**src/rtl/adc4_base_trig.sv**
```systemverilog
// Four-channel baseline restorer with per-channel self-trigger and holdoff.
// Each channel block-averages its pedestal and outputs signed, baseline-subtracted samples.
module adc4_base_trig_ch #(
  parameter int unsigned NAVG_LOG2 = 4,
  parameter int unsigned HOLDOFF   = 64
) (
  input  logic        CLK,
  input  logic        RST,
  input  logic [11:0] din,
  input  logic        enable,
  input  logic [11:0] thr,
  output logic [12:0] dout,
  output logic        trig,
  output logic        bvalid
);
  localparam int unsigned AW = 12 + NAVG_LOG2;
  localparam logic [NAVG_LOG2-1:0] N_ONE = NAVG_LOG2'(1);

  logic [11:0]          s;
  logic                 s_vld;
  logic [11:0]          b;
  logic [AW-1:0]        acc;
  logic [NAVG_LOG2-1:0] n;
  logic [7:0]           h;

  logic signed [12:0]   d;
  logic [AW-1:0]        acc_sum;
  logic                 fire;
  logic                 wrap;

  always_comb begin
    d       = $signed({1'b0, s}) - $signed({1'b0, b});
    acc_sum = acc + AW'(s);
    wrap    = &n;
    fire    = enable & bvalid & (h == 8'd0) & (d > $signed({1'b0, thr}));
  end

  // s_vld keeps the zero left in S by reset out of the first block after RST.
  always_ff @(posedge CLK) begin
    if (RST) begin
      s      <= '0;
      s_vld  <= 1'b0;
      b      <= '0;
      acc    <= '0;
      n      <= '0;
      h      <= '0;
      dout   <= '0;
      trig   <= 1'b0;
      bvalid <= 1'b0;
    end else begin
      s     <= din;
      s_vld <= 1'b1;
      dout  <= d;
      trig  <= fire;
      if (fire) begin
        // trigger wins over a coinciding block completion; the block is dropped
        h   <= 8'(HOLDOFF);
        acc <= '0;
        n   <= '0;
      end else if (h != 8'd0) begin
        h   <= h - 8'd1;
        acc <= '0;
        n   <= '0;
      end else if (s_vld) begin
        if (wrap) begin
          b      <= acc_sum[AW-1:NAVG_LOG2];
          acc    <= '0;
          n      <= '0;
          bvalid <= 1'b1;
        end else begin
          acc <= acc_sum;
          n   <= n + N_ONE;
        end
      end
    end
  end
endmodule

module adc4_base_trig #(
  parameter int unsigned NAVG_LOG2 = 4,
  parameter int unsigned HOLDOFF   = 64
) (
  input  logic        CLK,
  input  logic        RST,
  input  logic [47:0] DIN,
  input  logic        ENABLE,
  input  logic [11:0] THR,
  output logic [51:0] DOUT,
  output logic [3:0]  TRIG,
  output logic        TRIGANY,
  output logic [3:0]  BVALID
);
  localparam int NUM_LANES = 4;

  logic [NUM_LANES-1:0][11:0] din_l;
  logic [NUM_LANES-1:0][12:0] dout_l;

  assign din_l   = DIN;
  assign DOUT    = dout_l;
  assign TRIGANY = |TRIG;

  for (genvar k = 0; k < NUM_LANES; k++) begin : g_ch
    adc4_base_trig_ch #(
      .NAVG_LOG2 (NAVG_LOG2),
      .HOLDOFF   (HOLDOFF)
    ) u_ch (
      .CLK    (CLK),
      .RST    (RST),
      .din    (din_l[k]),
      .enable (ENABLE),
      .thr    (THR),
      .dout   (dout_l[k]),
      .trig   (TRIG[k]),
      .bvalid (BVALID[k])
    );
  end
endmodule

```
**config.mk**
```make
export PLATFORM = ihp-sg13g2
export DESIGN_NAME = adc4_base_trig
export DESIGN_NICKNAME = d
export VERILOG_FILES = /design/src/rtl/adc4_base_trig.sv
export SDC_FILE = /design/constraint.sdc
export NUM_CORES = 1
export LEC_CHECK = 0
export BUFFER_PORTS_ARGS = -buffer_cell sg13g2_buf_2
export CAP_MARGIN = 20
export CORE_MARGIN = 17
export CORE_UTILIZATION = 35
export CTS_CLUSTER_SIZE = 8
export DETAILED_ROUTE_END_ITERATION = 10
export MAX_ROUTING_LAYER = Metal4
export PLACE_DENSITY = 0.63
export SLEW_MARGIN = 20
export SYNTH_ARGS = -nofsm -noshare
export SYNTH_HDL_FRONTEND = slang
export SYNTH_SLANG_ARGS = --single-unit
```
**constraint.sdc**
```tcl
create_clock -name CLK -period 5.9 [get_ports CLK]
set_input_delay 0 -clock CLK [delete_from_list [all_inputs] [get_ports CLK]]
set_output_delay 0 -clock CLK [all_outputs]
set_load 0.05 [all_outputs]
```
Yosys cells after proc, flatten, opt, wreduce, memory -nomap -nowiden. Index checks and enable logic that the tools add are counted.

Register bits: 269. Bits of input ports: 63. Logic and storage cells: 123. Output and inout bits: 61.

Add/sub/neg operators: 16. Mux-type cells: 17. Bitwise logic cells: 20. $lt $le $gt $ge: 4. Reductions and logical operators: 29.

Operators by type and width (count): 16-bit by 12-bit adder with 16-bit output (4); 16-bit two-way mux (4); 7-bit two-way mux (8); 13-bit greater-than comparator (4); 12-bit by 12-bit subtractor with 13-bit output (4); 8-bit logical NOT (4); 8-bit nonzero test (4); 8-bit by 1-bit subtractor with 8-bit output, second input constant (4); 7-bit AND reduction (4); 4-bit by 1-bit adder with 4-bit output, second input constant (4); 4-bit two-way mux (4); 4-bit AND reduction (4); 1-bit AND (12); 3-bit OR reduction (4); 1-bit NOT (8); 2-bit nonzero test (4); 2-bit OR reduction (4); 4-bit OR reduction (1); 1-bit two-way mux (1).

Logic depth before layout (Yosys ltp). Gate-level depths: netlist of the first run.

Depth in word-level cells: 5. Depth in mapped cells: 23.

By module. From an unflattened synthesis of the first run, not the netlist that was laid out.

Cell total of the unflattened synthesis: 2325. Area, all modules: 33886.8 um^2.

By module, submodules not included: adc4_base_trig_ch (g_ch[0].u_ch ...) (instances 3, seq. area each 3331.2 um^2, area each 8409.1 um^2, cells each 574); adc4_base_trig_ch (g_ch[3].u_ch) (instances 1, seq. area each 3331.2 um^2, area each 8644.9 um^2, cells each 602); adc4_base_trig (instances 1, seq. area each 0.0 um^2, area each 14.5 um^2, cells each 1).

Worst setup path after synthesis of the first run. OpenSTA, ideal clock, no wires.

Path kind: register to register. From: register g_ch[1].u_ch.s[0]. To: register g_ch[1].u_ch.acc[0]. Stages on the path, launching flop included: 22. Path buffers: 8. Path slack: 3.563 ns. Required time: 5.774 ns. Arrival: 2.211 ns. Library setup time: 0.126 ns. Cells stage by stage: dfrbpq_1 buf_8 nand2b_1 buf_4 o21ai_1 buf_2 a21o_1 buf_4 nand4_1 buf_4 nand4_1 nand3_1 xor2_1 a22oi_1 or4_1 a21oi_1 o21ai_1 buf_4 nand3b_1 buf_2 buf_8 nor3_2.

Cells in the longest elaborated chain, start to end: 4.

RTL lines: start, declared (RTL line 19) `logic [11:0] s;`; start signal, assigned (RTL line 51) `s <= din;`; 12-bit by 12-bit subtractor with 13-bit output (RTL line 32) `d = $signed({1'b0, s}) - $signed({1'b0, b});`; 13-bit greater-than comparator (RTL line 35) `fire = enable & bvalid & (h == 8'd0) & (d > $signed({1'b0, thr}));`; 1-bit AND (RTL line 35); 3-bit OR reduction (no source line); end signal, assigned (RTL line 71) `acc <= acc_sum;`; end, declared (RTL line 22) `logic [AW-1:0] acc;`.

Parallel ways exist; a longest one is shown, timed or not. A chain may end at the register's enable or synchronous reset.

Worst setup path after layout of the first run.
From: register g_ch[2].u_ch.s[3]. To: register g_ch[2].u_ch.acc[11].

Cells in the longest elaborated chain, start to end: 4.

RTL lines (RTL line): start, declared (19); start signal, assigned (51); 12-bit by 12-bit subtractor with 13-bit output (32); 13-bit greater-than comparator (35); 1-bit AND (35); 3-bit OR reduction (no source line); end signal, assigned (71); end, declared (22).

Parallel ways exist; a longest one is shown, timed or not.

==> results.sh, run 1 <==
export IMPL_totalWireLength_um=66050
export IMPL_min_to="g_ch[3].u_ch.trig$_SDFF_PP0_"
export IMPL_worstMarginPinSlew_ns=0.5429
export IMPL_synth_seq_area_share=0.4073
export IMPL_fp_coreArea_um2=90590
export IMPL_relSlewSlack=0.7835
export IMPL_fmax_mhz=302.0
export IMPL_dr_wl_metal4_um=2264
export IMPL_nets=2600
export IMPL_routedWlPerCell_um=25.98
export IMPL_hpwl_um=52130
export IMPL_drc=0
export IMPL_start_kind="register"
export IMPL_clock_root_buffer="buf_16"
export IMPL_ys_flop_type="dfrbpq_1"
export IMPL_hp_start="ENABLE"
export IMPL_synthTopCellsByArea="dfrbpq_1 41%, nor2_1 6.5%, xnor2_1 5.2%, buf_1 4.6%, o21ai_1 4.1%"
export IMPL_fin_setup_tns_ns=0
export IMPL_total_power_w=0.005183
export IMPL_rows=79
export IMPL_grt_remaining_overflow=0
export IMPL_cts_buffers=43
export IMPL_cts_tree="done"
export IMPL_grt_pass1_vias=15290
export IMPL_die_y_um=338.0
export IMPL_dieArea_um2=114300
export IMPL_syn_area_per_cell_um2=14.47
export IMPL_required_ns=6.06
export IMPL_status="finished clean"
export IMPL_total_leakage_power_nw=3562
export IMPL_netlist_area_um2=32350
export IMPL_powerDensity_nw_per_um2=142.1
export IMPL_pin_count=124
export IMPL_max_stage_delay_ns=0.34
export IMPL_hold_depth=3
export IMPL_synth_top_area_share=0.4073
export IMPL_drv_cap=0
export IMPL_reg2regPathDepth=15
export IMPL_grt_first_pass_wirelength_um=101900
export IMPL_crit_path_cell_trace="inv_1 > a221oi_1 > a21oi_1 > a221oi_1 > xnor2_1 > a22oi_1 > nand4_1 > a221oi_1 > nor3_2 > o21ai_1 > nand3b_1 > buf_1 > buf_1 > buf_1 > nor2_1"
export IMPL_cp_slowest_cell="o21ai_1"
export IMPL_synth_seq_cells=269
export IMPL_cts_setup_buffers=0
export IMPL_seqCellArea_um2=13180
export IMPL_final_util=0.4026
export IMPL_crit_path_end_kind="register"
export IMPL_start_util=0.3572
export IMPL_r2r_slack_ns=2.59
export IMPL_htreeDepth=3
export IMPL_wl_metal2_um=34850
export IMPL_ys_types=40
export IMPL_fillers=5670
export IMPL_cts_hold_buf=50
export IMPL_vias=15160
export IMPL_multi_input_area_um2=16020
export IMPL_clk_latency_ns=0.28
export IMPL_clock_sinks=269
export IMPL_area_growth_pct=12.72
export IMPL_drv_fanout=0
export IMPL_avgViaCountPerCell=5.964
export IMPL_fin_crit_sh=0.5612
export IMPL_yosysTopAreaCell="dfrbpq_1"
export IMPL_syn_inst=2236
export IMPL_cts_resized=0
export IMPL_n_antenna_cell=0
export IMPL_grt_setup_unrepaired="no"
export IMPL_placedCellCount=2442
export IMPL_port_buffer_count=123
export IMPL_crit_fanout=7
export IMPL_final_instance_count_excl_fill=2542
export IMPL_hp_class="in2reg"
export IMPL_dr_wl_metal3_um=28930
export IMPL_num_tap_cells=0
export IMPL_critical_path_class="reg2reg"
export IMPL_dr_pass1_iters=5
export IMPL_finalSetupViolCount=0
export IMPL_gp_congestion=0.5856
export IMPL_timing_rr_start="g_ch[2].u_ch.s[3]$_SDFF_PP0_"
export IMPL_period_minus_slack_ns=3.311
export IMPL_drv_slew=0
export IMPL_dr_max_layer_used="Metal4"
export IMPL_grt_util_all_layers=0.1036
export IMPL_finalHoldViolations=0
export IMPL_clk_pin_slew_ns=0.03
export IMPL_clk_path_buf_depth=3
export IMPL_grt_max_degree=9
export IMPL_drt_iter0_drc=960
export IMPL_antenna_found_initial=3
export IMPL_crit_arrival_ns=3.47
export IMPL_yosysWarnings=1
export IMPL_clock_skew_ns=0.007755
export IMPL_peakVddDrop_v=0.002365
export IMPL_antenna_left=0
export IMPL_die_w_um=338.0
export IMPL_rr_endpoint="g_ch[2].u_ch.acc[11]$_SDFFE_PP0P_"
export IMPL_whs_ns=0.05015
export IMPL_drive_above_1_share=0.09048
stage by stage:
stage / setup WS [ns] / area [µm²]
5_1_grt: 2.264 / 36470
2_1_floorplan: 3.563 / 34300
3_5_place_dp: 2.614 / 33410
6_report: 2.589 / 36470
3_3_place_gp: 2.639 / 33410
4_1_cts: 2.581 / 36470
cell type report:
cell class	count	share of cell area
Clock buffer	50	0.06159
Tie cell	269	0.05353
Multi-Input combinational cell	1604	0.4392
Sequential cell	269	0.3613
Inverter	78	0.01169
Timing Repair Buffer	272	0.07269
how the worst max path moves through the flow:
stage,start,endpoint,slack [ns],cells after the start
6_report,g_ch[2].u_ch.s[3]$_SDFF_PP0_,g_ch[2].u_ch.acc[11]$_SDFFE_PP0P_,2.59,15
5_1_grt,g_ch[2].u_ch.s[3]$_SDFF_PP0_,g_ch[2].u_ch.acc[11]$_SDFFE_PP0P_,2.26,15
4_1_cts,g_ch[2].u_ch.s[3]$_SDFF_PP0_,g_ch[2].u_ch.acc[11]$_SDFFE_PP0P_,2.58,15
3_5_place_dp,g_ch[2].u_ch.s[3]$_SDFF_PP0_,g_ch[2].u_ch.acc[11]$_SDFFE_PP0P_,2.61,15
3_3_place_gp,g_ch[2].u_ch.s[3]$_SDFF_PP0_,g_ch[2].u_ch.acc[11]$_SDFFE_PP0P_,2.64,15
2_1_floorplan,g_ch[1].u_ch.s[0]$_SDFF_PP0_,g_ch[1].u_ch.acc[0]$_SDFFE_PP0P_,3.56,21
critical path: cells and delay by family, from the launching register on:
kind / cells / cell delay [ns]
AOI/OAI and AO/OA: 6 / 1.45
buffers and inverters: 4 / 0.71
and+or+nand+nor: 4 / 0.53
DFF: 1 / 0.27
xor gates and xnor gates: 1 / 0.24
flip-flops by register name, indices dropped and copies added (netlist names):
register / flops
g_ch.u_ch.acc: 64
g_ch.u_ch.b: 48
g_ch.u_ch.bvalid: 4
g_ch.u_ch.dout: 52
g_ch.u_ch.h: 32
g_ch.u_ch.n: 16
g_ch.u_ch.s: 48
g_ch.u_ch.s_vld: 1
g_ch.u_ch.trig: 4
logic make-up (layout without fill, tap and decap cells):
logic type	Yosys count	in the layout	share of synthesized area
AOI/OAI and AO/OA	430	430	0.1358
xor gates and xnor gates	177	177	0.07941
buffers and inverters	362	400	0.09747
DFF	269	269	0.4073
muxes	26	26	0.01458
other	1	269	0.0002243
and+or+nand+nor	971	971	0.2652
cell usage after synthesis (28+ instances only):
library cell  count
a21o_1           30
xnor2_1         117
a22oi_1          63
dfrbpq_1        269
buf_2            28
nand4_1          29
a21oi_1         141
or2_1            35
nor2_1          289
a221oi_1         37
buf_1           203
xor2_1           60
nand3_1          54
and2_1           44
nand2b_1         76
nor2b_1         123
buf_4            30
nand2_1         106
nor3_1           91
inv_1            77
o21ai_1         146
report_power, final:
part	internal [W]	switching (W)	total [W]
registers	0.00264	0.0000759	0.00272
logic	0.000251	0.000392	0.000643
clock network	0.00122	0.000600	0.00182
metal layers:
layer	up-vias	global-route usage
Metal1	7947	-
Metal2	6867	0.1843
Metal3	347	0.1202
Metal4	0	0.002034
Metal5	-	-
layout by cell type, fill, tap and decap left out, types with 2 or more instances in the layout:
cell	netlist	final
a21o_1	30	30
a21oi_1	141	141
a21oi_2	13	13
a221oi_1	37	37
a22oi_1	63	63
and2_1	44	44
and3_1	8	8
and4_1	6	6
buf_1	203	99
buf_16	1	49
buf_2	28	123
dfrbpq_1	269	269
dlygate4sd3_1	0	50
inv_1	77	77
mux2_1	26	26
nand2_1	106	106
nand2_2	2	2
nand2b_1	76	76
nand2b_2	2	2
nand3_1	54	54
nand3b_1	10	10
nand4_1	29	29
nor2_1	289	289
nor2_2	23	23
nor2b_1	123	123
nor2b_2	7	7
nor3_1	91	91
nor3_2	7	7
nor4_1	24	24
o21ai_1	146	146
or2_1	35	35
or3_1	20	20
or4_1	13	13
tiehi	1	269
xnor2_1	117	117
xor2_1	60	60
(Power assumes the default switching activity.)
==> run 2, diff against run 1 <==
Clock period 5.9 ns to 3.3 ns, I/O delays scaled along.
==> results.sh, run 2 (synthesized netlist as in run 1, its figures left out) <==
export IMPL_status="finished clean"
export IMPL_internal_power_w=0.007365
export IMPL_clk_latency_ns=0.28
export IMPL_cts_buffers=43
export IMPL_fp_coreArea_um2=90590
export IMPL_grt_setup_unrepaired="no"
export IMPL_clock_root_buffer="buf_16"
export IMPL_grt_first_pass_wirelength_um=101100
export IMPL_grt_pass1_vias=15060
export IMPL_grt_remaining_overflow=0
export IMPL_peakVddDrop_v=0.005846
export IMPL_antenna_left=0
export IMPL_top_regs="g_ch.u_ch.acc (64), g_ch.u_ch.dout (52)"
export IMPL_htreeDepth=3
export IMPL_start_kind="register"
export IMPL_largest_reg_flops=64
export IMPL_period_minus_slack_ns=3.036
export IMPL_drt_iter0_drc=836
export IMPL_drv_cap=0
export IMPL_gp_congestion=0.5851
export IMPL_nets=2611
export IMPL_fin_crit_sh=0.9201
export IMPL_whs_ns=0.06030
export IMPL_crit_fanout=8
export IMPL_switchingPower_w=0.001914
export IMPL_drv_slew=0
export IMPL_combPwrFrac=0.126
export IMPL_dr_wl_metal3_um=28700
export IMPL_cts_resized=0
export IMPL_hpwl_um=52460
export IMPL_port_buffer_count=123
export IMPL_num_tap_cells=0
export IMPL_total_power_w=0.009283
export IMPL_crit_arrival_ns=3.19
export IMPL_area_growth_pct=12.98
export IMPL_total_leakage_power_nw=3560
export IMPL_switching_share=0.2062
export IMPL_fmax_mhz=329.4
export IMPL_dieArea_um2=114300
export IMPL_dr_max_layer_used="Metal4"
export IMPL_start_util=0.3572
export IMPL_layout_common_cells="289 x nor2_1, 269 x dfrbpq_1, 269 x tiehi, 146 x o21ai_1, 141 x a21oi_1"
export IMPL_grt_max_degree=9
export IMPL_die_y_um=338.0
export IMPL_p_clk_frac=0.351
export IMPL_fillers=5638
export IMPL_wl_metal2_um=35150
export IMPL_finalHoldViolations=0
export IMPL_fin_setup_tns_ns=0
export IMPL_powerDensity_nw_per_um2=254.0
export IMPL_vias=15140
export IMPL_drive_above_1_share=0.09166
export IMPL_n_antenna_cell=0
export IMPL_drc=0
export IMPL_layout_commonest_cell="nor2_1"
export IMPL_clock_skew_ns=0.009904
export IMPL_required_ns=3.45
export IMPL_finalSetupViolCount=0
export IMPL_worstMarginPinSlew_ns=0.4580
export IMPL_totalWireLength_um=66090
export IMPL_crit_path_end_kind="register"
export IMPL_relSlewSlack=0.8173
export IMPL_dr_wl_metal4_um=2240
export IMPL_avgViaCountPerCell=5.931
export IMPL_dr_pass1_iters=5
export IMPL_routedWlPerCell_um=25.89
export IMPL_clk_pin_slew_ns=0.02
export IMPL_antenna_found_initial=0
export IMPL_die_w_um=338.0
export IMPL_grt_util_all_layers=0.1029
export IMPL_sequentialPowerShare=0.523
export IMPL_clk_path_buf_depth=3
export IMPL_clock_sinks=269
export IMPL_regMostFlops="g_ch.u_ch.acc"
export IMPL_critical_path_class="reg2reg"
export IMPL_cts_tree="done"
export IMPL_pin_count=124
export IMPL_rows=79
export IMPL_hp_class="in2reg"
export IMPL_drv_fanout=0
run 2: cell count changes in the layout (fill, tap and decap cells not counted):
cell,delta
buf_1,+8
dlygate4sd3_1,-1
buf_4,+1
buf_2,+3
run 2: repair_timing:
action	in CTS	in global routing
hold buffers	49	0
hold endpoints to repair	49	0
setup buffers	0	4
endpoints found under the setup margin	0	29
run 2: worst max-delay path: stages, from the launching register on:
cell      delay (ns)
dfrbpq_1        0.26
inv_1           0.15
a221oi_1        0.30
a21oi_1         0.13
a221oi_1        0.28
xnor2_1         0.21
a22oi_1         0.18
nand4_1         0.15
a221oi_1        0.21
nor3_2          0.07
o21ai_1         0.23
or2_1           0.28
buf_1           0.21
mux2_1          0.20
nor2_2          0.04
run 2: power by group through the flow:
stage	combinational (W)	clock [W]	sequential, W
after floorplan	0.000953	0	0.00484
after global placement	0.00109	0	0.00488
after detailed placement	0.00112	0	0.00489
after CTS	0.00117	0.00330	0.00486
after global routing	0.00132	0.00343	0.00488
final	0.00117	0.00325	0.00486
run 2: worst paths after layout:
path,start,to,slack (ns),cells after the start
setup / recovery,g_ch[2].u_ch.s[3]$_SDFF_PP0_,g_ch[2].u_ch.b[3]$_SDFFE_PP0P_,0.26,14
hold / removal,ENABLE,g_ch[3].u_ch.trig$_SDFF_PP0_,0.06,3
setup reg to reg,g_ch[2].u_ch.s[3]$_SDFF_PP0_,g_ch[2].u_ch.b[3]$_SDFFE_PP0P_,0.26,14
hold reg to reg,g_ch[2].u_ch.h[7]$_SDFFE_PP0P_,g_ch[2].u_ch.h[7]$_SDFFE_PP0P_,0.29,2
run 2: through the flow:
stage	setup WS, ns	util	instance area [µm²]	instances
final	0.2638	0.4035	36550	2553
after global routing	0.02067	0.4035	36550	2553
after CTS	0.1850	0.4031	36520	2549
after detailed placement	0.2026	0.3695	33470	2450
after global placement	0.3010	0.3695	33470	2450
after floorplan	0.9632	-	34300	2504
run 2: final cells by class:
type,count,area [µm²],share of cell area
Inverter,78,426.4,0.01166
Timing Repair Buffer,283,2734,0.07480
Tie cell,269,1952,0.05341
Sequential cell,269,13180,0.3605
Clock buffer,50,2246,0.06145
Multi-Input combinational cell,1604,16020,0.4382
run 2: routing by layer:
metal,global-route usage,vias to the layer above
Metal5,-,-
Metal4,0.001220,0
Metal3,0.1178,382
Metal2,0.1859,6800
Metal1,-,7960
==> run 3, diff against run 2 <==
Settings changed: RECOVER_POWER from default to 100.
==> results.sh, run 3 (synthesized netlist as in run 1, its figures left out) <==
export IMPL_status="finished clean"
export IMPL_switchingPower_w=0.001908
export IMPL_clk_path_buf_depth=3
export IMPL_start_kind="register"
export IMPL_grt_max_degree=9
export IMPL_p_clk_frac=0.352
export IMPL_cts_tree="done"
export IMPL_clock_sinks=269
export IMPL_grt_util_all_layers=0.1029
export IMPL_nets=2611
export IMPL_gp_congestion=0.5851
export IMPL_drt_iter0_drc=805
export IMPL_cts_resized=0
export IMPL_max_stage_delay_ns=0.30
export IMPL_fin_crit_sh=0.9234
export IMPL_largest_reg_flops=64
export IMPL_r2r_slack_ns=0.25
export IMPL_clk_latency_ns=0.28
export IMPL_setup_slack_ns=0.2528
export IMPL_die_w_um=338.0
export IMPL_switching_share=0.2060
export IMPL_crit_path_cell_trace="inv_1 > a221oi_1 > a21oi_1 > a221oi_1 > xnor2_1 > a22oi_1 > nand4_1 > a221oi_1 > nor3_1 > o21ai_1 > or2_1 > buf_1 > mux2_1 > nor2_2"
export IMPL_crit_path_end="g_ch[2].u_ch.b[3]$_SDFFE_PP0P_"
export IMPL_rr_endpoint="g_ch[2].u_ch.b[3]$_SDFFE_PP0P_"
export IMPL_start_util=0.3572
export IMPL_crit_path_end_kind="register"
export IMPL_clk_pin_slew_ns=0.02
export IMPL_regMostFlops="g_ch.u_ch.acc"
export IMPL_worstMarginPinSlew_ns=0.4545
export IMPL_drc=0
export IMPL_clock_root_buffer="buf_16"
export IMPL_htreeDepth=3
export IMPL_crit_top_cell="a221oi_1"
export IMPL_finalSetupViolCount=0
export IMPL_grt_pass1_vias=15060
export IMPL_drv_fanout=0
export IMPL_fillers=5687
export IMPL_powerDensity_nw_per_um2=255.2
export IMPL_peakVddDrop_v=0.005864
export IMPL_layout_common_cells="304 x nor2_1, 269 x dfrbpq_1, 269 x tiehi, 172 x buf_1, 146 x o21ai_1"
export IMPL_finalHoldViolations=0
export IMPL_hpwl_um=52460
export IMPL_period_minus_slack_ns=3.047
export IMPL_whs_ns=0.06567
export IMPL_relSlewSlack=0.8187
export IMPL_combPwrFrac=0.124
export IMPL_crit_buf_inv=2
export IMPL_startpoint="g_ch[2].u_ch.s[3]$_SDFF_PP0_"
export IMPL_avgViaCountPerCell=5.955
export IMPL_clock_skew_ns=0.008203
export IMPL_antenna_found_initial=0
export IMPL_reg2regPathDepth=14
export IMPL_drv_slew=0
export IMPL_critical_path_class="reg2reg"
export IMPL_fin_area_um2=36310
export IMPL_drive_above_1_share=0.05601
export IMPL_final_util=0.4009
export IMPL_pin_count=124
export IMPL_grt_first_pass_wirelength_um=101100
export IMPL_routedWlPerCell_um=25.87
export IMPL_num_tap_cells=0
export IMPL_critPathTopFamily="compound AO/OA/AOI/OAI gates"
export IMPL_timing_rr_start="g_ch[2].u_ch.s[3]$_SDFF_PP0_"
export IMPL_cp_slowest_cell="a221oi_1"
export IMPL_grt_remaining_overflow=0
export IMPL_dr_pass1_iters=4
export IMPL_internal_power_w=0.007353
export IMPL_grt_setup_unrepaired="no"
export IMPL_crit_fanout=8
export IMPL_totalWireLength_um=66050
export IMPL_port_buffer_count=123
export IMPL_placed_area_um2=33470
export IMPL_fin_setup_tns_ns=0
export IMPL_rows=79
export IMPL_top_regs="g_ch.u_ch.acc (64), g_ch.u_ch.dout (52)"
export IMPL_cp_depth=14
export IMPL_drv_cap=0
export IMPL_dieArea_um2=114300
export IMPL_area_growth_pct=12.24
export IMPL_cts_buffers=43
export IMPL_dr_wl_metal3_um=28800
export IMPL_crit_arrival_ns=3.20
export IMPL_vias=15200
export IMPL_pre_cts_ws_ns=0.2026
export IMPL_layout_commonest_cell="nor2_1"
export IMPL_hp_class="in2reg"
export IMPL_required_ns=3.45
export IMPL_die_y_um=338.0
export IMPL_dr_max_layer_used="Metal4"
export IMPL_wl_metal2_um=35140
export IMPL_sequentialPowerShare=0.524
export IMPL_fp_coreArea_um2=90590
export IMPL_total_leakage_power_nw=3559
export IMPL_n_antenna_cell=0
export IMPL_antenna_left=0
export IMPL_fmax_mhz=328.2
export IMPL_dr_wl_metal4_um=2120
[run 3: repair_timing]
action                                  CTS  global route
hold buffers                             49             0
endpoints found under the setup margin    0            29
setup buffers                             0             4
endpoints found under the hold margin    49             0
[run 3: through the flow]
step | instances | total power, W
after detailed placement | 2450 | 0.006015
after CTS | 2549 | 0.009323
after floorplan | 2504 | 0.005796
after global placement | 2450 | 0.005966
after global routing | 2553 | 0.009604
final | 2553 | 0.009265
[run 3: cell type report]
cell class | instances | area [µm²] | area share
inverters | 78 | 426.4 | 0.01174
tie cells | 269 | 1952 | 0.05376
flip-flops and latches | 269 | 13180 | 0.3629
clock buffers | 50 | 2246 | 0.06186
repair buffers | 283 | 2611 | 0.07190
multi-input cells | 1604 | 15900 | 0.4378
[run 3: power by group through the flow]
stage / sequential [W] / combinational [W] / clock [W]
final: 0.00486 / 0.00115 / 0.00326
after global routing: 0.00488 / 0.00129 / 0.00343
after CTS: 0.00486 / 0.00117 / 0.00330
after detailed placement: 0.00489 / 0.00112 / 0
after global placement: 0.00488 / 0.00109 / 0
after floorplan: 0.00484 / 0.000953 / 0
[run 3: tightest hold or removal path, cell delays in order]
cell and delay, ns:
buf_2 0.13, nand4_1 0.08, nor3_1 0.07
[run 3: how the worst min path moves through the flow]
stage            start                            to  slack [ns]  cells after the start
3_3_place_gp   DIN[17]  g_ch[1].u_ch.s[5]$_SDFF_PP0_        0.15                      2
2_1_floorplan   DIN[0]  g_ch[0].u_ch.s[0]$_SDFF_PP0_        0.09                      1
3_5_place_dp   DIN[17]  g_ch[1].u_ch.s[5]$_SDFF_PP0_        0.15                      2
6_report        ENABLE  g_ch[3].u_ch.trig$_SDFF_PP0_        0.07                      3
5_1_grt         ENABLE  g_ch[3].u_ch.trig$_SDFF_PP0_        0.02                      3
4_1_cts         ENABLE  g_ch[3].u_ch.trig$_SDFF_PP0_        0.02                      3
[run 3: routing by layer]
metal,up-vias,global-route usage
Metal5,-,-
Metal4,0,0.001220
Metal3,353,0.1178
Metal2,6889,0.1859
Metal1,7961,-
